## src/rtl/apb_pkg.sv

```systemverilog
`default_nettype none
// +-----------------------------------------------------------------------+
// | apb_pkg                                                               |
// | Shared APB widths, slave-select bit and requester state encoding.     |
// | Revision: 1.0                                                         |
// +-----------------------------------------------------------------------+
package apb_pkg;

  localparam int APB_ADDR_W  = 7;
  localparam int APB_DATA_W  = 8;
  localparam int APB_SEL_BIT = 6;

  typedef enum logic [1:0] {
    IDLE   = 2'd0,
    SETUP  = 2'd1,
    ACCESS = 2'd2
  } apb_state_t;

endpackage
`default_nettype wire

```

## src/rtl/apb_wait_timer.sv

```systemverilog
`default_nettype none
// +-----------------------------------------------------------------------+
// | apb_wait_timer                                                        |
// | Counts consecutive PREADY-low ACCESS cycles and flags an abort on the |
// | TIMEOUT_CYCLES-th one.                                                |
// | Revision: 1.0                                                         |
// +-----------------------------------------------------------------------+
module apb_wait_timer #(
  parameter int TIMEOUT_CYCLES = 15
) (
  input  logic clk,
  input  logic rst_n,
  input  logic i_clear,
  input  logic i_access,
  input  logic i_pready,
  output logic o_abort
);

  localparam int                CNT_W  = $clog2(TIMEOUT_CYCLES + 1);
  localparam logic [CNT_W-1:0]  c_LAST = CNT_W'(TIMEOUT_CYCLES - 1);

  logic [CNT_W-1:0] r_cnt;
  logic             w_stall;

  assign w_stall = i_access & ~i_pready;
  // Abort is decided on the edge that would otherwise be the next stall.
  assign o_abort = w_stall & (r_cnt == c_LAST);

  always_ff @(posedge clk or negedge rst_n) begin
    if (!rst_n) begin
      r_cnt <= '0;
    end else if (i_clear) begin
      r_cnt <= '0;
    end else if (w_stall && !o_abort) begin
      r_cnt <= r_cnt + CNT_W'(1);
    end
  end

endmodule
`default_nettype wire

```

## src/rtl/apb_master.sv

```systemverilog
`default_nettype none
// +-----------------------------------------------------------------------+
// | apb_master                                                            |
// | valid/ready command to APB requester for two slaves (PADDR[6] select).|
// | Optional stall abort: define APB_MASTER_TIMEOUT_EN.                   |
// | Revision: 1.0                                                         |
// +-----------------------------------------------------------------------+
module apb_master
  import apb_pkg::*;
#(
  parameter int TIMEOUT_CYCLES = 15
) (
  input  logic                  PCLK,
  input  logic                  PRESET,
  input  logic                  req_valid,
  output logic                  req_ready,
  input  logic                  req_write,
  input  logic [APB_ADDR_W-1:0] req_addr,
  input  logic [APB_DATA_W-1:0] req_wdata,
  output logic                  rsp_valid,
  output logic [APB_DATA_W-1:0] rsp_rdata,
  output logic                  rsp_err,
  output logic                  PSELECT1,
  output logic                  PSELECT2,
  output logic                  PENABLE,
  output logic                  PWRITE,
  output logic [APB_ADDR_W-1:0] PADDR,
  output logic [APB_DATA_W-1:0] PWDATA,
  input  logic [APB_DATA_W-1:0] PRDATA,
  input  logic                  PREADY,
  input  logic                  PSLVERR
);

  apb_state_t            r_state;
  logic                  r_psel1;
  logic                  r_psel2;
  logic                  r_penable;
  logic                  r_pwrite;
  logic [APB_ADDR_W-1:0] r_paddr;
  logic [APB_DATA_W-1:0] r_pwdata;
  logic                  r_rsp_valid;
  logic [APB_DATA_W-1:0] r_rsp_rdata;
  logic                  r_rsp_err;
  logic                  w_abort;

`ifdef APB_MASTER_TIMEOUT_EN
  apb_wait_timer #(
    .TIMEOUT_CYCLES (TIMEOUT_CYCLES)
  ) u_wait_timer (
    .clk      (PCLK),
    .rst_n    (PRESET),
    .i_clear  (r_state == SETUP),
    .i_access (r_state == ACCESS),
    .i_pready (PREADY),
    .o_abort  (w_abort)
  );
`else
  logic w_unused_timeout;
  assign w_unused_timeout = TIMEOUT_CYCLES[0];
  assign w_abort          = 1'b0;
`endif

  always_ff @(posedge PCLK or negedge PRESET) begin
    if (!PRESET) begin
      r_state     <= IDLE;
      r_psel1     <= 1'b0;
      r_psel2     <= 1'b0;
      r_penable   <= 1'b0;
      r_pwrite    <= 1'b0;
      r_paddr     <= '0;
      r_pwdata    <= '0;
      r_rsp_valid <= 1'b0;
      r_rsp_rdata <= '0;
      r_rsp_err   <= 1'b0;
    end else begin
      r_rsp_valid <= 1'b0;
      case (r_state)
        IDLE: begin
          if (req_valid) begin
            r_pwrite  <= req_write;
            r_paddr   <= req_addr;
            r_pwdata  <= req_wdata;
            r_psel1   <= ~req_addr[APB_SEL_BIT];
            r_psel2   <= req_addr[APB_SEL_BIT];
            r_penable <= 1'b0;
            r_state   <= SETUP;
          end
        end
        SETUP: begin
          r_penable <= 1'b1;
          r_state   <= ACCESS;
        end
        ACCESS: begin
          // A completing PREADY takes priority over a same-edge abort.
          if (PREADY) begin
            r_psel1     <= 1'b0;
            r_psel2     <= 1'b0;
            r_penable   <= 1'b0;
            r_rsp_valid <= 1'b1;
            r_rsp_err   <= PSLVERR;
            r_rsp_rdata <= r_pwrite ? '0 : PRDATA;
            r_state     <= IDLE;
          end else if (w_abort) begin
            r_psel1     <= 1'b0;
            r_psel2     <= 1'b0;
            r_penable   <= 1'b0;
            r_rsp_valid <= 1'b1;
            r_rsp_err   <= 1'b1;
            r_rsp_rdata <= '0;
            r_state     <= IDLE;
          end
        end
        default: begin
          r_psel1   <= 1'b0;
          r_psel2   <= 1'b0;
          r_penable <= 1'b0;
          r_state   <= IDLE;
        end
      endcase
    end
  end

  assign req_ready = (r_state == IDLE);
  assign rsp_valid = r_rsp_valid;
  assign rsp_rdata = r_rsp_rdata;
  assign rsp_err   = r_rsp_err;
  assign PSELECT1  = r_psel1;
  assign PSELECT2  = r_psel2;
  assign PENABLE   = r_penable;
  assign PWRITE    = r_pwrite;
  assign PADDR     = r_paddr;
  assign PWDATA    = r_pwdata;

endmodule
`default_nettype wire

```

## config.mk

```make
export PLATFORM = ihp-sg13g2
export DESIGN_NAME = apb_master
export DESIGN_NICKNAME = d
export VERILOG_FILES = /design/src/rtl/apb_pkg.sv /design/src/rtl/apb_wait_timer.sv /design/src/rtl/apb_master.sv
export SDC_FILE = /design/constraint.sdc
export NUM_CORES = 1
export LEC_CHECK = 0
export ABC_CLOCK_PERIOD_IN_PS = 800
export BUFFER_PORTS_ARGS = -buffer_cell sg13g2_buf_2
export CELL_PAD_IN_SITES_DETAIL_PLACEMENT = 2
export CELL_PAD_IN_SITES_GLOBAL_PLACEMENT = 2
export CORE_UTILIZATION = 27
export DETAILED_ROUTE_END_ITERATION = 6
export GPL_TIMING_DRIVEN = 0
export HOLD_SLACK_MARGIN = 0.06
export PLACE_DENSITY_LB_ADDON = 0.1
export SLEW_MARGIN = 20
export SYNTH_ARGS = -nofsm -noshare
export SYNTH_HDL_FRONTEND = slang
export SYNTH_SLANG_ARGS = --single-unit
```

## constraint.sdc

```tcl
create_clock -name PCLK -period 0.8 [get_ports PCLK]
set_input_delay 0.04 -clock PCLK [delete_from_list [all_inputs] [get_ports PCLK]]
set_output_delay 0.04 -clock PCLK [all_outputs]
set_load 0.01 [all_outputs]
```

# Word level (Yosys, flattened, before mapping)
# Cells that the tools add are included.
classes:
  eq_ne: 4
  muxes: 15
  n_bitwise: 2
  reduce_logical: 5
ops:
  columns: ["cell", "n"]
  rows:
  - ["8-bit 2-to-1 mux", 2]
  - ["1-bit case mux with 3 select lines", 3]
  - ["1-bit 2-to-1 mux", 7]
  - ["2-bit case mux with 3 select lines", 1]
  - ["2-bit AND reduction", 3]
  - ["2-bit 2-to-1 mux", 2]
  - ["2-bit inequality test, second input constant", 2]
  - ["3-bit AND reduction", 1]
  - ["2-bit by 1-bit equality test with 1-bit output, second input constant", 1]
  - ["2-bit equality test, second input constant", 1]
  - ["2-bit zero test", 1]
  - ["1-bit inverter", 2]
totals:
  ff_bits: 31
  inputBits: 29
  out_inout_bits: 30
  elab_cells: 36

# Depth between registers and ports, before layout
# Gate-level depths: netlist of the first run.
logic_depth:
  ltp_word: 3
  mapped_depth: 5
  ltp_nobuf: 3

# Least setup slack after synthesis of the first run
# OpenSTA, ideal clock, no wires.
synth_timing:
  path_type: "reg-to-reg"
  from: "register PENABLE (netlist name)"
  to: "register r_paddr[0], in the netlist PADDR[0]"
  setup_ns: 0.118
  arrival_ns: 0.710
  t_required_ns: 0.682
  setup_slack_ns: -0.028
  stages_incl_launch_ff: 6
  n_path_buf: 2
  period_less_slack_ns: 0.828
  path_cell_list: "dfrbpq_1 nor2_2 nand2_2 buf_8 buf_16 mux2_1"
synth_rtl:
  columns: ["element", "line_no", "text"]
  rows:
  - ["end signal: assignment", "apb_master.sv:81", "r_paddr <= req_addr;"]
  - ["end: declaration", "apb_master.sv:39", "logic [APB_ADDR_W-1:0] r_paddr;"]

# Worst setup path after layout of the first run
layout_timing:
  from: "register r_state[0]"
  to: "register r_pwdata[7], in the netlist PWDATA[7]"
layout_via:
  elab_chain_len: 2
layout_lines:
  columns: ["element", "line_no", "text"]
  rows:
  - ["start: declaration", "apb_master.sv:34", "apb_state_t r_state;"]
  - ["start signal: assignment", "apb_master.sv:65", "r_state <= IDLE;"]
  - ["start signal: assignment", "apb_master.sv:86", "r_state <= SETUP;"]
  - ["start signal: assignment", "apb_master.sv:91", "r_state <= ACCESS;"]
  - ["2-bit zero test", "apb_master.sv:77", "case (r_state)"]
  - ["2-bit AND reduction (no source line)", null, null]
  - ["end signal: assignment", "apb_master.sv:82", "r_pwdata <= req_wdata;"]
  - ["end: declaration", "apb_master.sv:40", "logic [APB_DATA_W-1:0] r_pwdata;"]
# Every way passes these cells.
# A chain may end at the register's enable or synchronous reset.

==> results of run 1 <==
[power breakdown]
| part | internal [mW] | switching [mW] |
|---|---|---|
| Combinational | 1.49 | 0.889 |
| Clock | 0.488 | 0.394 |
| Sequential | 2.97 | 0.232 |
| Total | 4.95 | 1.51 |
[critical path, cell delays in order (launching register included)]
cell and delay, ns:
dfrbpq_2 0.19, buf_1 0.09, nor2_2 0.07, nand2_2 0.06
buf_8 0.09, buf_16 0.07, buf_16 0.07, mux2_1 0.13
[metal layers]
layer,up-vias,routed length (um)
Metal5,-,0
Metal4,0,15
Metal3,6,2380
Metal2,513,3670
Metal1,590,-
[what timing repair did]
| action | 4_1_cts | 5_1_grt |
|---|---|---|
| setup endpoints to repair | 20 | 30 |
| hold endpoints to repair | 26 | 0 |
| hold buffers | 26 | 0 |
| setup buffers | 11 | 8 |
| pin swaps | 9 | 3 |
| resized for setup | 19 | 10 |
[placed cells by master, fill, tap and decap left out, drive strengths merged]
cell / n
a21o: 1
a22oi: 2
and2: 1
buf: 101
dfrbpq: 30
dlygate4sd3: 26
inv: 7
mux2: 17
nand2: 9
nand2b: 9
nand3b: 1
nor2: 1
nor2b: 4
o21ai: 11
[cell families after synthesis]
family                 count (synthesis)  share of synthesized area, %
buffers and inverters                  9                          5.06
AO/OA/AOI/OAI                         14                          5.94
multiplexers                          17                          14.2
flip-flops                            30                          65.1
AND/OR/NAND/NOR                       25                          9.72
[cell usage after synthesis]
| master | count | area, um^2 |
|---|---|---|
| dfrbpq_1 | 30 | 1470 |
| o21ai_1 | 11 | 99.8 |
| mux2_1 | 10 | 181 |
| nand2b_1 | 9 | 81.6 |
| nand2_1 | 8 | 58.1 |
| mux2_2 | 7 | 140 |
| inv_1 | 5 | 27.2 |
| nor2b_1 | 4 | 36.3 |
| a22oi_1 | 2 | 21.7 |
| buf_2 | 2 | 18.1 |
| a21o_1 | 1 | 12.7 |
| and2_1 | 1 | 9.07 |
| buf_16 | 1 | 45.4 |
| buf_8 | 1 | 23.6 |
| nand2_2 | 1 | 10.9 |
| nand3b_1 | 1 | 12.7 |
| nor2_2 | 1 | 10.9 |
[worst paths after layout]
check	start	end	slack (ns)	cells after the start
worst max-delay path	r_state[0]$_DFFE_PN0P_	PWDATA[7]$_DFFE_PN0P_	-0.09	7
worst min-delay path	req_valid	PSELECT1$_DFFE_PN0P_	0.10	3
worst max register to register	r_state[0]$_DFFE_PN0P_	PWDATA[7]$_DFFE_PN0P_	-0.09	7
worst min register to register	rsp_rdata[7]$_DFFE_PN0P_	rsp_rdata[7]$_DFFE_PN0P_	0.29	2
max in group asynchronous	PRESET	PWDATA[7]$_DFFE_PN0P_	0.39	3
min in group asynchronous	PRESET	PENABLE$_DFFE_PN0P_	0.35	3
[stage by stage]
step / power [mW] / setup TNS [ns] / std cells
after floorplan: 4.16 / 0 / 95
after global placement: 4.90 / -0.165 / 153
after detailed placement: 4.99 / -4.37 / 162
after CTS: 6.31 / -0.297 / 214
after global routing: 6.82 / -2.72 / 220
final: 6.46 / -1.19 / 220
[final cells by class]
cell class / instances / area share (%)
plain buffers: 4 / 3.23
clock buffers: 14 / 4.37
clock inverters: 2 / 0.285
inverters: 5 / 0.855
multi-input cells: 56 / 17.9
flip-flops and latches: 30 / 38.6
repair buffers: 109 / 34.8
[state kept, by name, summed over array words and instances (netlist names)]
| name | count |
|---|---|
| rsp_rdata | 8 |
| PENABLE | 1 |
| r_state | 1 |
| rsp_valid | 1 |
| rsp_err | 1 |
| PWDATA | 8 |
| PSELECT2 | 1 |
| PSELECT1 | 1 |
| PADDR | 7 |
| PWRITE | 1 |
==> impl_metrics.ini, run 1 <==
[outcome]
status = complete, but fails checks
violations = negative setup slack

[clocking]
cts_tree = done
cts.sinks = 30
clock_path_buffers = 2
clk_pin_slew_worst_paths_ns = 0.04
cts_max_level = 3
cts_buffers = 9
clockRootBuffer = buf_4
insertion_delay_ns = 0.22

[power_and_ir_drop]
power_leakage_nw = 288
p_per_area_nw_per_um2 = 1690
irDropWorstVdd_v = 0.0103

[sta]
fin_ws_ns = -0.0871
fmaxAchievable_mhz = 1130
finClkSkew_ns = 0.00327
max_slew.worst_pin.slew_ns = 0.232
finalCriticalPeriod_ns = 0.887
finalSetupViolations = 27
relSlewSlack_pct = 90.7
hold_slack_ns = 0.100
period_share_pct = 111
finalMaxSlewViolations = 0
hold_viol_final = 0
drv_fanout = 0
rsz0062_at_grt = true

[detailed_routing]
wl_per_cell_um = 27.6
drt_iter0_markers = 50
wl_um = 6070
vias = 1109
antenna_left = 0
via_per_inst = 5.04
first_pass_iters = 3
drc = 0

[placed_design]
dp_slack_ns = -0.352
portBuffers = 58
postPlaceCellArea_um2 = 2850
dp_hpwl_um = 4010
gp_congestion = 0.509

[global_route]
first_global_vias = 1250
grt_pass1_wl_um = 9270
antenna_found_initial = 0
top_usage_layer = Metal2
grt-ovfl-total = 0
grt_max_degree = 9
grtUsagemetal2_pct = 15.0
grtUsagemetal4_pct = 0
track_usage_pct = 5.53
gr-usage-metal3_pct = 7.93

[critical_path]
worstPathMaxFanout = 8
crit_arrival_ns = 0.99
end_kind = flop
worst_setup_path_start_kind = flop
cp.required_ns = 0.90
worstSetupPathType = reg -> reg

[yosys]
yosysSeqAreaShare_pct = 65.1
syn_nets = 124
synth_cells = 95
synth_seq_cells = 30
synth_cell_types = 17
syn_area_um2 = 2260
avgSynthCellArea_um2 = 23.8
yosys_warnings = 1

[floorplanning]
dieArea_um2 = 16000
core_area_um2 = 7930
tapCellCount = 0
ios = 59
die_w_um = 126
die_h_um = 126
rows = 23
start_util_pct = 28.5

[final_layout]
multi_input_area_um2 = 682
syn2layout_area_growth_pct = 69.1
n_antenna_cell = 0
drive_gt1_share_pct = 42.7
ff_latch_area_um2 = 1470
finalCoreUtilization_pct = 48.2
fillerInstances = 488
final_nets = 244
fin_area_um2 = 3820

[flow_run]
maxCapViolCount = 0

[hold_path]
hold_class = in -> reg
Note: power is estimated with default switching activity, not from simulation.
==> run 2, diff against run 1 <==
--- a/config.mk
+++ b/config.mk
@@ -14,7 +14,8 @@
 export GPL_TIMING_DRIVEN = 0
 export HOLD_SLACK_MARGIN = 0.06
 export PLACE_DENSITY_LB_ADDON = 0.1
-export SLEW_MARGIN = 20
+export RECOVER_POWER = 100
+export SLEW_MARGIN = 30
 export SYNTH_ARGS = -nofsm -noshare
 export SYNTH_HDL_FRONTEND = slang
 export SYNTH_SLANG_ARGS = --single-unit
==> run 2 against run 1 <==
Net effect:
- clock power barely moved
- largest cell class unchanged
- fmax fell by 0.30%
- global-route usage did not move
- the flow still finishes with violations (negative setup slack)
- hold slack barely moved
==> impl_metrics.ini, run 2 (synthesized netlist as in run 1, its figures left out) <==
[floorplanning]
dieArea_um2 = 16000
die_w_um = 126
core_area_um2 = 7930
start_util_pct = 28.5
die_h_um = 126
tapCellCount = 0
ios = 59
rows = 23

[sta]
rsz0062_at_grt = true
period_share_pct = 111
finClkSkew_ns = 0.00312
drv_fanout = 0
finalSetupViolations = 27
hold_slack_ns = 0.101
relSlewSlack_pct = 90.7
max_slew.worst_pin.slew_ns = 0.232
finalMaxSlewViolations = 0
fin_ws_ns = -0.0898
fmaxAchievable_mhz = 1120
finalCriticalPeriod_ns = 0.890
hold_viol_final = 0

[detailed_routing]
drt-metal2-wl_um = 3590
wl_metal4_um = 63
first_pass_iters = 4
wl_per_cell_um = 27.5
vias = 1122
drt_iter0_markers = 48
route.metal3.wl_um = 2400
via_per_inst = 5.10
wl_um = 6050
drc = 0
antenna_left = 0

[final_layout]
n_antenna_cell = 0
fin_area_um2 = 3770
final_common_cell = buf_1
layoutNonFillerInstCount = 220
syn2layout_area_growth_pct = 66.8
fillerInstances = 500
drive_gt1_share_pct = 30.0
final_nets = 244
layout_common_cells = 49 x buf_1, 32 x buf_2, 28 x dfrbpq_1

[global_route]
first_global_vias = 1250
grt-ovfl-total = 0
track_usage_pct = 5.53
grt_pass1_wl_um = 9270
antenna_found_initial = 0
grt_max_degree = 9

[placed_design]
portBuffers = 58
dp.cells = 162
postPlaceCellArea_um2 = 2850
gp_congestion = 0.509
dp_hpwl_um = 4010

[clocking]
cts_buffers = 9
cts_max_level = 3
clockRootBuffer = buf_4
clk_pin_slew_worst_paths_ns = 0.04
cts_tree = done
cts.sinks = 30
clock_path_buffers = 2
insertion_delay_ns = 0.22

[hold_path]
hold_class = in -> reg

[power_and_ir_drop]
power_leakage_nw = 288
p_per_area_nw_per_um2 = 1680
irDropWorstVdd_v = 0.0108

[flow_run]
maxCapViolCount = 0

[outcome]
violations = negative setup slack
status = complete, but fails checks

[critical_path]
cp.required_ns = 0.90
worst_setup_path_start_kind = flop
worstPathMaxFanout = 8
end_kind = flop
worstSetupPathType = reg -> reg
crit_arrival_ns = 0.99
run 2: cell count changes in the layout (fill, tap and decap cells not counted):
cell / delta
buf_1: +28
buf_2: -28
run 2: cell type report:
type                            instances  area (um^2)  share of cell area, %
Sequential cell                        30         1470                   39.1
Timing Repair Buffer                  109         1280                   33.9
Multi-Input combinational cell         56          682                   18.1
Clock buffer                           14          167                   4.43
Buffer                                  4          123                   3.27
Inverter                                5         32.7                  0.867
Clock inverter                          2         10.9                  0.289
run 2: path summary, 6_finish.rpt:
kind / startpoint / end / slack, ns / cells past startpoint
setup / recovery: r_state[0]$_DFFE_PN0P_ / PWDATA[7]$_DFFE_PN0P_ / -0.09 / 7
hold / removal: req_valid / PSELECT1$_DFFE_PN0P_ / 0.10 / 3
setup reg to reg: r_state[0]$_DFFE_PN0P_ / PWDATA[7]$_DFFE_PN0P_ / -0.09 / 7
hold reg to reg: rsp_rdata[7]$_DFFE_PN0P_ / rsp_rdata[7]$_DFFE_PN0P_ / 0.28 / 2
max in group asynchronous: PRESET / rsp_rdata[3]$_DFFE_PN0P_ / 0.39 / 3
min in group asynchronous: PRESET / PENABLE$_DFFE_PN0P_ / 0.35 / 3
run 2: per-layer routing:
layer   vias up  GRT usage [%]  share of wire, %
Metal1      588              -                 -
Metal2      522           15.0                59
Metal3       12           7.93                40
Metal4        0              0               1.0
Metal5        -              0                 0
run 2: worst max-delay path: stages (launching register included):
cell and delay, ns:
dfrbpq_2 0.19, buf_1 0.09, nor2_2 0.07, nand2_2 0.06
buf_8 0.09, buf_16 0.07, buf_16 0.07, mux2_1 0.13
run 2: what timing repair did:
item,CTS,global route
resized for setup,19,10
setup buffers,11,8
setup endpoints to repair,20,30
endpoints found under the hold margin,26,0
hold buffers,26,0
pin swaps,9,3
run 2: power breakdown:
| group | internal (mW) | switching, mW |
|---|---|---|
| Clock | 0.488 | 0.391 |
| Sequential | 2.97 | 0.223 |
| Combinational | 1.36 | 0.879 |
| Total | 4.82 | 1.49 |
run 2: per-stage QoR:
| step | TNS [ns] | total power [mW] | setup WS (ns) | utilization (%) |
|---|---|---|---|---|
| 2_1_floorplan | 0 | 4.16 | 0.00676 | - |
| 3_3_place_gp | -0.165 | 4.90 | -0.0336 | 35.1 |
| 3_5_place_dp | -4.37 | 4.99 | -0.352 | 36.0 |
| 4_1_cts | -0.297 | 6.31 | -0.0397 | 46.9 |
| 5_1_grt | -2.72 | 6.68 | -0.144 | 47.5 |
| 6_report | -1.27 | 6.31 | -0.0898 | 47.5 |
